[src/rtl/control_unit.sv]
// control_unit: hardwired Moore sequencer for the datapath. Runs fetch
// (T0-T2), decodes ir[31:27], then issues one control step per clock until
// the instruction completes and fetch restarts. Halt parks in HALT until reset.
module control_unit (
    input  logic        clk,
    input  logic        reset,
    input  logic [31:0] ir,
    output logic        pc_out,
    output logic        pc_in,
    output logic        inc_pc,
    output logic        mar_in,
    output logic        mdr_in,
    output logic        mdr_out,
    output logic        read,
    output logic        write,
    output logic        ir_in,
    output logic        y_in,
    output logic        z_in,
    output logic        z_low_out,
    output logic        z_high_out,
    output logic        c_out,
    output logic        hi_in,
    output logic        lo_in,
    output logic        gra,
    output logic        grb,
    output logic        grc,
    output logic        r_in,
    output logic        r_out,
    output logic        ba_out,
    output logic        inport_out,
    output logic        outport_in,
    output logic [3:0]  alu_op,
    output logic        run
);

    localparam logic [3:0] S_RST  = 4'd0;
    localparam logic [3:0] S_T0   = 4'd1;
    localparam logic [3:0] S_T1   = 4'd2;
    localparam logic [3:0] S_T2   = 4'd3;
    localparam logic [3:0] S_T3   = 4'd4;
    localparam logic [3:0] S_T4   = 4'd5;
    localparam logic [3:0] S_T5   = 4'd6;
    localparam logic [3:0] S_T6   = 4'd7;
    localparam logic [3:0] S_T7   = 4'd8;
    localparam logic [3:0] S_HALT = 4'd9;

    // Instruction classes sharing one control-step sequence
    localparam logic [3:0] C_NOP  = 4'd0;
    localparam logic [3:0] C_LD   = 4'd1;
    localparam logic [3:0] C_LDI  = 4'd2;
    localparam logic [3:0] C_ST   = 4'd3;
    localparam logic [3:0] C_R    = 4'd4;
    localparam logic [3:0] C_I    = 4'd5;
    localparam logic [3:0] C_MD   = 4'd6;
    localparam logic [3:0] C_NN   = 4'd7;
    localparam logic [3:0] C_IN   = 4'd8;
    localparam logic [3:0] C_OUT  = 4'd9;
    localparam logic [3:0] C_HALT = 4'd10;

    localparam logic [3:0] ALU_ADD = 4'h2;

    logic [3:0] state;
    logic [3:0] state_nxt;
    logic [3:0] cls;
    logic [3:0] op_alu;
    logic [4:0] opcode;

    assign opcode = ir[31:27];

    // Classify the opcode and pick the ALU operation it uses in execute
    always_comb begin
        cls    = C_NOP;
        op_alu = 4'h0;
        case (opcode)
            5'd0:  cls = C_LD;
            5'd1:  cls = C_LDI;
            5'd2:  cls = C_ST;
            5'd3:  begin cls = C_R;  op_alu = 4'h2; end
            5'd4:  begin cls = C_R;  op_alu = 4'h3; end
            5'd5:  begin cls = C_R;  op_alu = 4'h0; end
            5'd6:  begin cls = C_R;  op_alu = 4'h1; end
            5'd7:  begin cls = C_R;  op_alu = 4'h4; end
            5'd8:  begin cls = C_R;  op_alu = 4'h5; end
            5'd9:  begin cls = C_R;  op_alu = 4'h6; end
            5'd10: begin cls = C_R;  op_alu = 4'h7; end
            5'd11: begin cls = C_I;  op_alu = 4'h2; end
            5'd12: begin cls = C_I;  op_alu = 4'h0; end
            5'd13: begin cls = C_I;  op_alu = 4'h1; end
            5'd14: begin cls = C_MD; op_alu = 4'h8; end
            5'd15: begin cls = C_MD; op_alu = 4'h9; end
            5'd16: begin cls = C_NN; op_alu = 4'hA; end
            5'd17: begin cls = C_NN; op_alu = 4'hB; end
            5'd22: cls = C_IN;
            5'd23: cls = C_OUT;
            5'd25: cls = C_HALT;
            default: cls = C_NOP;
        endcase
    end

    // Next-state: each instruction class leaves to T0 after its last step
    always_comb begin
        state_nxt = S_T0;
        case (state)
            S_RST:  state_nxt = S_T0;
            S_T0:   state_nxt = S_T1;
            S_T1:   state_nxt = S_T2;
            S_T2:   state_nxt = (cls == C_NOP)  ? S_T0 :
                                (cls == C_HALT) ? S_HALT : S_T3;
            S_T3:   state_nxt = (cls == C_IN || cls == C_OUT) ? S_T0 : S_T4;
            S_T4:   state_nxt = (cls == C_NN) ? S_T0 : S_T5;
            S_T5:   state_nxt = (cls == C_LD || cls == C_ST || cls == C_MD) ? S_T6 : S_T0;
            S_T6:   state_nxt = (cls == C_MD) ? S_T0 : S_T7;
            S_T7:   state_nxt = S_T0;
            S_HALT: state_nxt = S_HALT;
            default: state_nxt = S_RST;
        endcase
    end

    // State register; reset abandons any instruction in flight
    always_ff @(posedge clk) begin
        if (reset) state <= S_RST;
        else       state <= state_nxt;
    end

    // Moore output decode of state plus opcode class
    always_comb begin
        pc_out = 1'b0; pc_in = 1'b0; inc_pc = 1'b0; mar_in = 1'b0;
        mdr_in = 1'b0; mdr_out = 1'b0; read = 1'b0; write = 1'b0;
        ir_in = 1'b0; y_in = 1'b0; z_in = 1'b0; z_low_out = 1'b0;
        z_high_out = 1'b0; c_out = 1'b0; hi_in = 1'b0; lo_in = 1'b0;
        gra = 1'b0; grb = 1'b0; grc = 1'b0; r_in = 1'b0; r_out = 1'b0;
        ba_out = 1'b0; inport_out = 1'b0; outport_in = 1'b0;
        alu_op = 4'h0;
        run = (state >= S_T0) && (state <= S_T7);
        case (state)
            S_T0: begin pc_out = 1'b1; mar_in = 1'b1; inc_pc = 1'b1; z_in = 1'b1; alu_op = ALU_ADD; end
            S_T1: begin z_low_out = 1'b1; pc_in = 1'b1; read = 1'b1; mdr_in = 1'b1; end
            S_T2: begin mdr_out = 1'b1; ir_in = 1'b1; end
            S_T3: case (cls)
                C_LD, C_LDI, C_ST: begin grb = 1'b1; ba_out = 1'b1; y_in = 1'b1; end
                C_R, C_I:          begin grb = 1'b1; r_out = 1'b1; y_in = 1'b1; end
                C_MD:              begin gra = 1'b1; r_out = 1'b1; y_in = 1'b1; end
                C_NN:              begin grb = 1'b1; r_out = 1'b1; z_in = 1'b1; alu_op = op_alu; end
                C_IN:              begin inport_out = 1'b1; gra = 1'b1; r_in = 1'b1; end
                C_OUT:             begin gra = 1'b1; r_out = 1'b1; outport_in = 1'b1; end
                default: ;
            endcase
            S_T4: case (cls)
                C_LD, C_LDI, C_ST: begin c_out = 1'b1; z_in = 1'b1; alu_op = ALU_ADD; end
                C_R:               begin grc = 1'b1; r_out = 1'b1; z_in = 1'b1; alu_op = op_alu; end
                C_I:               begin c_out = 1'b1; z_in = 1'b1; alu_op = op_alu; end
                C_MD:              begin grb = 1'b1; r_out = 1'b1; z_in = 1'b1; alu_op = op_alu; end
                C_NN:              begin z_low_out = 1'b1; gra = 1'b1; r_in = 1'b1; end
                default: ;
            endcase
            S_T5: case (cls)
                C_LD, C_ST:        begin z_low_out = 1'b1; mar_in = 1'b1; end
                C_LDI, C_R, C_I:   begin z_low_out = 1'b1; gra = 1'b1; r_in = 1'b1; end
                C_MD:              begin z_low_out = 1'b1; lo_in = 1'b1; end
                default: ;
            endcase
            S_T6: case (cls)
                C_LD:              begin read = 1'b1; mdr_in = 1'b1; end
                C_ST:              begin gra = 1'b1; r_out = 1'b1; mdr_in = 1'b1; end
                C_MD:              begin z_high_out = 1'b1; hi_in = 1'b1; end
                default: ;
            endcase
            S_T7: case (cls)
                C_LD:              begin mdr_out = 1'b1; gra = 1'b1; r_in = 1'b1; end
                C_ST:              write = 1'b1;
                default: ;
            endcase
            default: ;
        endcase
    end

endmodule
[config.mk]
export PLATFORM = asap7
export DESIGN_NAME = control_unit
export DESIGN_NICKNAME = d
export VERILOG_FILES = /design/src/rtl/control_unit.sv
export SDC_FILE = /design/constraint.sdc
export NUM_CORES = 1
export LEC_CHECK = 0
export BUFFER_PORTS_ARGS = -buffer_cell BUFx2_ASAP7_75t_R
export CORE_ASPECT_RATIO = 1.75
export CORE_MARGIN = 1
export CORE_UTILIZATION = 40
export CORNER = TC
export DETAILED_ROUTE_END_ITERATION = 7
export PLACE_DENSITY = 0.74
export SLEW_MARGIN = 10
export SYNTH_ARGS = -nofsm -noshare
export SYNTH_HDL_FRONTEND = slang
export SYNTH_SLANG_ARGS = --single-unit
[constraint.sdc]
# times in ps, capacitances in fF
create_clock -name clk -period 273 [get_ports clk]
set_clock_uncertainty 10 [all_clocks]
set_input_delay 13.65 -clock clk [delete_from_list [all_inputs] [get_ports clk]]
set_output_delay 13.65 -clock clk [all_outputs]
set_load 1 [all_outputs]
==> summary.md, run 1 <==
| Metric | Value |
|---|---|
| Gr ovfl total | 0 |
| Syn Nets | 163 |
| Power Density | 4490 nW/um^2 |
| Fin. Hold Viols | 0 |
| Setup_tns | -6.43 ps |
| Total Wirelength | 376 um |
| FMAX | 3620 MHz |
| Dpl hpwl | 306 um |
| CTS Buf Count | 3 |
| Slew Limit Fails | 0 |
| Final total power | 0.0871 mW |
| Startpoint Class | flop |
| RD Place Congestion | 0.537 |
| Crit path DAT | 253 ps |
| Netlist cell types | 34 |
| Final period util | 1.01 |
| Vias in the first global route | 1,398 |
| Max_slew headroom | 0.825 |
| Commonest cells after routing, fill and taps aside | BUFx2, BUFx3, INVx1, AND3x1, AND2x2 |
| Sequential fraction of the synthesis area | 0.0866 |
| Status | complete, but fails checks |
| Synth warn | 1 |
| Via/cell ratio | 6.06 |
| Fin area | 19.4 um^2 |
| Max reg flops | 4 |
| Syn_area_per_cell | 0.104 um^2 |
| CTS Buffer Depth | 2 |
| Synth Register Bits | 4 |
| Min cycle time layout | 276 ps |
| Unrepaired setup endpoints after global routing | true |
| Core Util, Final | 0.594 |
| Detail Route Antenna Nets | 0 |
| Vias | 1,418 |
| Largest regs | state x4 |
| Failing checks | setup timing |
| IO buf count | 35 |
| Clock Latency Late Sink | 34 ps |
| Die X | 6.39 um |
| Area grow syn2layout | 44.0% |
| Fill cells | 189 |
| Kind of critical path | flop to output port |
| Min-Delay Path Class | input port to flop |
| # nets final | 214 |
| WL/cell | 1.61 um |
| Chip height | 9.68 um |
| CTS clock-pin slew for the worst setup and hold paths | 10 ps |
| H-tree Lvls | 1 |
| Initial Util | 0.413 |
| TritonCTS clock tree | done |
| Crit Path Max Fanout | 6 |
| Lkg Pwr | 20.9 nW |
| Commonest non-fill, non-tap cell in the layout | BUFx2 |
| Diodes inserted | 0 |
| Die area | 61.8 um^2 |
| Post-synthesis cell area | 13.5 um^2 |
| Setup crit end kind | output port |
| Dpl cell area | 18.0 um^2 |
| Root Buffer | BUFx2 |
| Slowest CP cell | DFFHQNx2 |
| First-pass DRT Iterations | 2 |
| Pin count of the biggest net entering global routing | 16 |
| Crit-path max cell delay | 75 ps |
| Std cell rows | 28 |
| Share of post-route cells with drive strength above 1 | 0.590 |
| Total Routing Usage GR | 0.0735 |
| Worst-margin pin slew | 55.9 ps |
| Required time of the critical path | 249 ps |
| Final worst slack | -3.38 ps |
| Cells along the critical path | BUFx6f -> AND5x1 -> AND2x2 -> OR5x2 -> BUFx3 |
| Pre-CTS WS | 22.2 ps |
| First-pass GRT wire length | 597 um |
| DR DRC count | 0 |
| Max-Cap Viols | 0 |
| Most flop-heavy register | state |
| # setup viols final | 3 |
| Clk sink count | 4 |
| Post-Syn Instances | 129 |
| VDD IR-drop max | 1.81 mV |
| Num ports | 63 |
| Core footprint | 32.7 um^2 |
| Drt first-iter violations | 27 |
==> critical path, delay by kind of cell, from the launching register on <==
| family | cells | cell delay [ps] |
|---|---|---|
| buffers and inverters | 2 | 50 |
| DFF | 1 | 75 |
| and+or+nand+nor | 3 | 92 |
==> cell families (layout without fill, tap and decap cells) <==
family | Yosys count | after routing | share of synthesized area
buffers and inverters | 27 | 76 | 0.130
AO/OA/AOI/OAI | 34 | 34 | 0.305
AND/OR/NAND/NOR | 60 | 60 | 0.431
flip-flops | 4 | 4 | 0.0866
XOR/XNOR | 4 | 4 | 0.0476
==> stage by stage <==
| stage | std cells | hold slack (ps) |
|---|---|---|
| finish | 234 | 12.6 |
| global route | 234 | 12.2 |
| CTS | 235 | 12.6 |
| detailed placement | 223 | 34.1 |
| global placement | 223 | 34.5 |
| floorplan | 129 | 16.0 |
==> worst paths after layout <==
| path | from | end | slack [ps] | depth (start not counted) |
|---|---|---|---|---|
| worst min register to register | state[3]$_SDFF_PP0_ | state[2]$_SDFF_PP0_ | 95 | 2 |
| worst max-delay path | state[3]$_SDFF_PP0_ | r_out | -3 | 5 |
| worst min-delay path | reset | state[1]$_SDFF_PP0_ | 13 | 4 |
| worst max register to register | state[3]$_SDFF_PP0_ | state[0]$_SDFF_PP0_ | 9 | 7 |
==> power by group <==
part / internal, mW / total (mW) / switching, mW / leakage [nW]
Clock: 0.0110 / 0.0179 / 0.00689 / 0.205
Combinational: 0.0249 / 0.0495 / 0.0245 / 19.7
Sequential: 0.0188 / 0.0197 / 0.000888 / 0.947
Total: 0.0548 / 0.0871 / 0.0323 / 20.9
==> area by class of cell <==
type,count,area [um^2],share of cell area
Multi-Input combinational cell,98,10.7,0.549
Timing Repair Buffer,60,5.12,0.264
Tap cell,56,1.63,0.0841
Sequential cell,4,1.18,0.0609
Inverter,13,0.598,0.0308
Clock buffer,3,0.219,0.0113
==> what timing repair did <==
action                     CTS  global route
setup endpoints to repair    8             8
hold buffers                 1             0
setup buffers                8             0
pin swaps                    5             4
gates resized for setup     11             3
hold endpoints to repair     1             0
==> cells in the mapped netlist, drive strengths merged <==
master,number,area (um^2)
AO221,4,0.583
AO22,1,0.131
AOI211,1,0.175
AO21,7,0.612
OA221,1,0.233
OA31,1,0.219
INV,13,0.583
AND4,6,0.612
OA21,10,1.02
AND5,2,0.233
DFFHQN,4,1.17
OR2,2,0.175
AND2,11,0.962
NOR2,4,0.350
OA211,2,0.233
NAND2,8,0.758
OR5,4,0.481
OA22,1,0.146
AO222,1,0.175
AOI21,1,0.117
NAND3,1,0.160
OR3,3,0.262
OAI21,4,0.467
OR4,5,0.510
AND3,13,1.14
BUF,14,1.17
NOR3,1,0.160
XNOR2,4,0.642
==> metal layers <==
layer,track usage,vias up,routed length (um)
M1,-,569,-
M3,0.194,81,224
M2,0.115,738,111
M7,0,-,0
M6,0,0,0
M4,0.0208,30,23
M5,0.0175,0,17
No activity file was read; power rests on OpenSTA's default activity.
==> run 2: changes to the inputs <==
==> constraint.sdc (replaced) <==
# times in ps, capacitances in fF
create_clock -name clk -period 273 [get_ports clk]
set_clock_uncertainty 10 [all_clocks]
set_input_delay 13.65 -clock clk [delete_from_list [all_inputs] [get_ports clk]]
set_output_delay 13.65 -clock clk [all_outputs]
set_load 5 [all_outputs]
==> summary.md, run 2 (synthesis results as in run 1) <==
| Metric | Value |
|---|---|
| Min-Delay Path Class | input port to flop |
| Drt first-iter violations | 54 |
| # nets final | 217 |
| DR DRC count | 0 |
| FMAX | 3530 MHz |
| Dpl hpwl | 303 um |
| Slew Limit Fails | 0 |
| Layout Cells excl Fill | 237 |
| Diodes inserted | 0 |
| Max-Cap Viols | 0 |
| R2R depth | 7 |
| CTS Buf Count | 3 |
| TritonCTS clock tree | done |
| First-pass GRT wire length | 609 um |
| Pin count of the biggest net entering global routing | 13 |
| Routed length on M4 | 25 um |
| Final total power | 0.0978 mW |
| M2 Usage GRT | 0.128 |
| Via/cell ratio | 6.30 |
| Commonest non-fill, non-tap cell in the layout | BUFx2 |
| Final period util | 1.04 |
| Share of post-route cells with drive strength above 1 | 0.602 |
| CTS Buffer Depth | 2 |
| Total Wirelength | 397 um |
| RD Place Congestion | 0.520 |
| Launch point of the worst reg-to-reg path | state[0]$_SDFF_PP0_ |
| Vias in the first global route | 1,367 |
| Failing checks | setup timing |
| Min cycle time layout | 283 ps |
| Gr ovfl total | 0 |
| Required time of the critical path | 249 ps |
| Fin. Hold Viols | 0 |
| Commonest cells after routing, fill and taps aside | BUFx2, BUFx3, AND3x1 |
| Die X | 6.39 um |
| H-tree Lvls | 1 |
| WL/cell | 1.68 um |
| Std cell rows | 28 |
| Worst-margin pin slew | 58.0 ps |
| Startpoint Class | flop |
| Num ports | 63 |
| Cells along the critical path | BUFx6f -> AND5x2 -> AND2x4 -> OR5x2 -> BUFx6f |
| # setup viols final | 5 |
| Top cell by count, worst path | BUFx6f |
| Clk sink count | 4 |
| Hold Startpoint | reset |
| Power Density | 4850 nW/um^2 |
| GR Util M4 | 0.0154 |
| M3 GRT Util | 0.189 |
| Core footprint | 32.7 um^2 |
| Crit path DAT | 260 ps |
| Pre-CTS WS | 19.8 ps |
| Setup crit end kind | output port |
| Detail Route Antenna Nets | 0 |
| VDD IR-drop max | 2.94 mV |
| Unrepaired setup endpoints after global routing | true |
| Crit-path max cell delay | 73 ps |
| CTS clock-pin slew for the worst setup and hold paths | 10 ps |
| M3 WL | 232 um |
| DP Cell Count | 225 |
| Root Buffer | BUFx2 |
| Most flop-heavy register | state |
| Crit. Startpoint | state[3]$_SDFF_PP0_ |
| Core Util, Final | 0.618 |
| Status | complete, but fails checks |
| Max_slew headroom | 0.819 |
| Total Routing Usage GR | 0.0747 |
| First-pass DRT Iterations | 2 |
| Lkg Pwr | 22.6 nW |
| Largest regs | state x4 |
| Wl on M2 | 119 um |
| Crit Path Max Fanout | 6 |
| Die area | 61.8 um^2 |
| Gr busiest metal | M3 |
| Max reg flops | 4 |
| Area grow syn2layout | 49.8% |
| Initial Util | 0.413 |
| Clock Latency Late Sink | 34 ps |
| Kind of critical path | flop to output port |
| Chip height | 9.68 um |
| Vias | 1,492 |
| IO buf count | 35 |
| Final worst slack | -10.4 ps |
| Slowest CP cell | DFFHQNx2 |
| Hold path depth | 4 |
[run 2: area by class of cell]
| class | instances | area (um^2) |
|---|---|---|
| repair buffers | 63 | 5.66 |
| well taps | 56 | 1.63 |
| clock buffers | 3 | 0.219 |
| inverters | 13 | 0.656 |
| fillers | 194 | 12.5 |
| flip-flops and latches | 4 | 1.20 |
| multi-input cells | 98 | 10.8 |
[run 2: worst paths after layout]
kind              slack (ps)                  end
setup reg to reg          18  state[2]$_SDFF_PP0_
hold / removal            13  state[1]$_SDFF_PP0_
hold reg to reg           97  state[3]$_SDFF_PP0_
setup / recovery         -10                r_out
[run 2: stage by stage]
step                      cell area [um^2]  TNS, ps  hold WS (ps)
after detailed placement              18.2        0          33.9
after floorplan                       13.5        0          16.0
after global routing                  20.2    -81.7          14.6
final                                 20.2    -41.7          12.7
after global placement                18.2        0          34.2
after CTS                             19.7    -28.0          12.8
[run 2: report_power, final]
part           switching, mW  internal, mW
logic                 0.0331        0.0263
registers            0.00139        0.0189
clock network        0.00700        0.0110
total                 0.0415        0.0562
[run 2: timing repair]
item                                    4_1_cts  5_1_grt
pin swaps                                     6        4
setup buffers                                 5        3
hold buffers                                  1        0
endpoints found under the hold margin         1        0
endpoints found under the setup margin       14       15
resized for setup                            23        9
[run 2: layer usage]
| metal | share of wire | vias to the layer above |
|---|---|---|
| M1 | - | 575 |
| M4 | 0.063 | 26 |
| M7 | 0 | - |
| M5 | 0.050 | 0 |
| M2 | 0.30 | 791 |
| M6 | 0 | 0 |
| M3 | 0.58 | 100 |
[run 2: critical path, delay by kind of cell (launching register included)]
kind	cells	cell delay, ps
AND/OR/NAND/NOR	3	100
buffers and inverters	2	51
flip-flops	1	73
==> run 3: changes to the inputs <==
--- a/config.mk
+++ b/config.mk
@@ -6,12 +6,14 @@
 export NUM_CORES = 1
 export LEC_CHECK = 0
 export BUFFER_PORTS_ARGS = -buffer_cell BUFx2_ASAP7_75t_R
+export CELL_PAD_IN_SITES_DETAIL_PLACEMENT = 0
+export CELL_PAD_IN_SITES_GLOBAL_PLACEMENT = 1
 export CORE_ASPECT_RATIO = 1.75
 export CORE_MARGIN = 1
-export CORE_UTILIZATION = 40
+export CORE_UTILIZATION = 32
 export CORNER = TC
 export DETAILED_ROUTE_END_ITERATION = 7
-export PLACE_DENSITY = 0.74
+export PLACE_DENSITY_LB_ADDON = 0.1
 export SLEW_MARGIN = 10
 export SYNTH_ARGS = -nofsm -noshare
 export SYNTH_HDL_FRONTEND = slang
==> summary.md, run 3 (synthesis results as in run 1) <==
| Metric | Value |
|---|---|
| Status | complete, but fails checks |
| Failing checks | setup timing |
| RD Place Congestion | 0.539 |
| IO buf count | 35 |
| Slew Limit Fails | 0 |
| Gr ovfl total | 0 |
| Root Buffer | BUFx2 |
| WL/cell | 1.74 um |
| Chip height | 10.6 um |
| Core footprint | 40.7 um^2 |
| Setup crit end kind | output port |
| Min cycle time layout | 282 ps |
| First-pass GRT wire length | 670 um |
| TritonCTS clock tree | done |
| Commonest cells after routing, fill and taps aside | BUFx3, BUFx2, AND3x1 |
| CTS Buf Count | 3 |
| Max_slew headroom | 0.810 |
| Min-Delay Path Class | input port to flop |
| Setup_tns | -26.3 ps |
| Initial Util | 0.331 |
| Crit Path Max Fanout | 4 |
| Lkg Pwr | 22.2 nW |
| Vias | 1,483 |
| Required time of the critical path | 249 ps |
| First-pass DRT Iterations | 2 |
| Crit path DAT | 259 ps |
| Max reg flops | 4 |
| Kind of critical path | flop to output port |
| Pre-CTS WS | 15.7 ps |
| Area grow syn2layout | 50.2% |
| Die X | 6.90 um |
| Power Density | 4870 nW/um^2 |
| Startpoint Class | flop |
| Vias in the first global route | 1,488 |
| DR DRC count | 0 |
| H-tree Lvls | 1 |
| Diodes inserted | 0 |
| CTS clock-pin slew for the worst setup and hold paths | 10 ps |
| Max-Cap Viols | 0 |
| # nets final | 220 |
| Fin. Hold Viols | 0 |
| Dpl hpwl | 343 um |
| Via/cell ratio | 6.03 |
| Commonest non-fill, non-tap cell in the layout | BUFx3 |
| Clock Latency Late Sink | 34 ps |
| Most flop-heavy register | state |
| Drt first-iter violations | 46 |
| Die area | 73.1 um^2 |
| Unrepaired setup endpoints after global routing | true |
| Pin count of the biggest net entering global routing | 12 |
| Share of post-route cells with drive strength above 1 | 0.598 |
| Final period util | 1.03 |
| Std cell rows | 31 |
| Largest regs | state x4 |
| Total Wirelength | 427 um |
| CTS Buffer Depth | 2 |
| Final worst slack | -9.47 ps |
| FMAX | 3540 MHz |
| Clk sink count | 4 |
| Detail Route Antenna Nets | 0 |
| Num ports | 63 |
| Worst-margin pin slew | 60.7 ps |
| VDD IR-drop max | 1.99 mV |
| Total Routing Usage GR | 0.0707 |
| # setup viols final | 5 |
[run 3: layout make-up]
cell class,count,area (um^2)
sequential,4,1.17
tap,62,1.81
timing repair buffer,66,5.73
inverter,13,0.612
fill,250,20.4
clock buffer,3,0.219
multi-input combinational,98,10.7
[run 3: per-layer routing]
metal | wire length, um | track usage | part of all wire
M3 | 259 | 0.182 | 0.61
M4 | 21 | 0.0134 | 0.049
M6 | 0 | 0 | 0
M2 | 132 | 0.117 | 0.31
M5 | 13 | 0.0205 | 0.030
M7 | 0 | 0 | 0
[run 3: path summary, 6_finish.rpt]
kind | from | to | slack (ps) | depth (start not counted)
worst max-delay path | state[0]$_SDFF_PP0_ | r_out | -9 | 5
worst min-delay path | reset | state[1]$_SDFF_PP0_ | 14 | 4
worst max register to register | state[2]$_SDFF_PP0_ | state[0]$_SDFF_PP0_ | 14 | 7
worst min register to register | state[0]$_SDFF_PP0_ | state[3]$_SDFF_PP0_ | 95 | 2
[run 3: power breakdown]
part	switching [mW]	internal [mW]	leakage (nW)
clock	0.00693	0.0110	0.205
sequential	0.00112	0.0188	0.894
combinational	0.0332	0.0275	21.1
[run 3: repair_timing]
action                                  CTS  global route
pin swaps                                 5             2
endpoints found under the hold margin     1             0
hold buffers                              1             0
endpoints found under the setup margin    9            14
setup buffers                            10             2
resized for setup                        19             8
[run 3: stage by stage]
stage,power [mW],cells,hold slack (ps),util,instance area [um^2]
4_1_cts,0.0978,244,12.6,0.489,19.9
2_1_floorplan,0.0619,129,16.0,-,13.5
3_3_place_gp,0.0751,230,35.1,0.448,18.2
5_1_grt,0.102,246,15.5,0.497,20.2
6_report,0.0986,246,14.1,0.497,20.2
3_5_place_dp,0.0750,230,35.2,0.448,18.2
[run 3: critical path, cell delays in order, from the launching register on]
cell and delay (ps):
DFFHQNx1 66, BUFx3 28, OR5x1 33, NOR2x1 15, OR5x2 58, BUFx6f 23
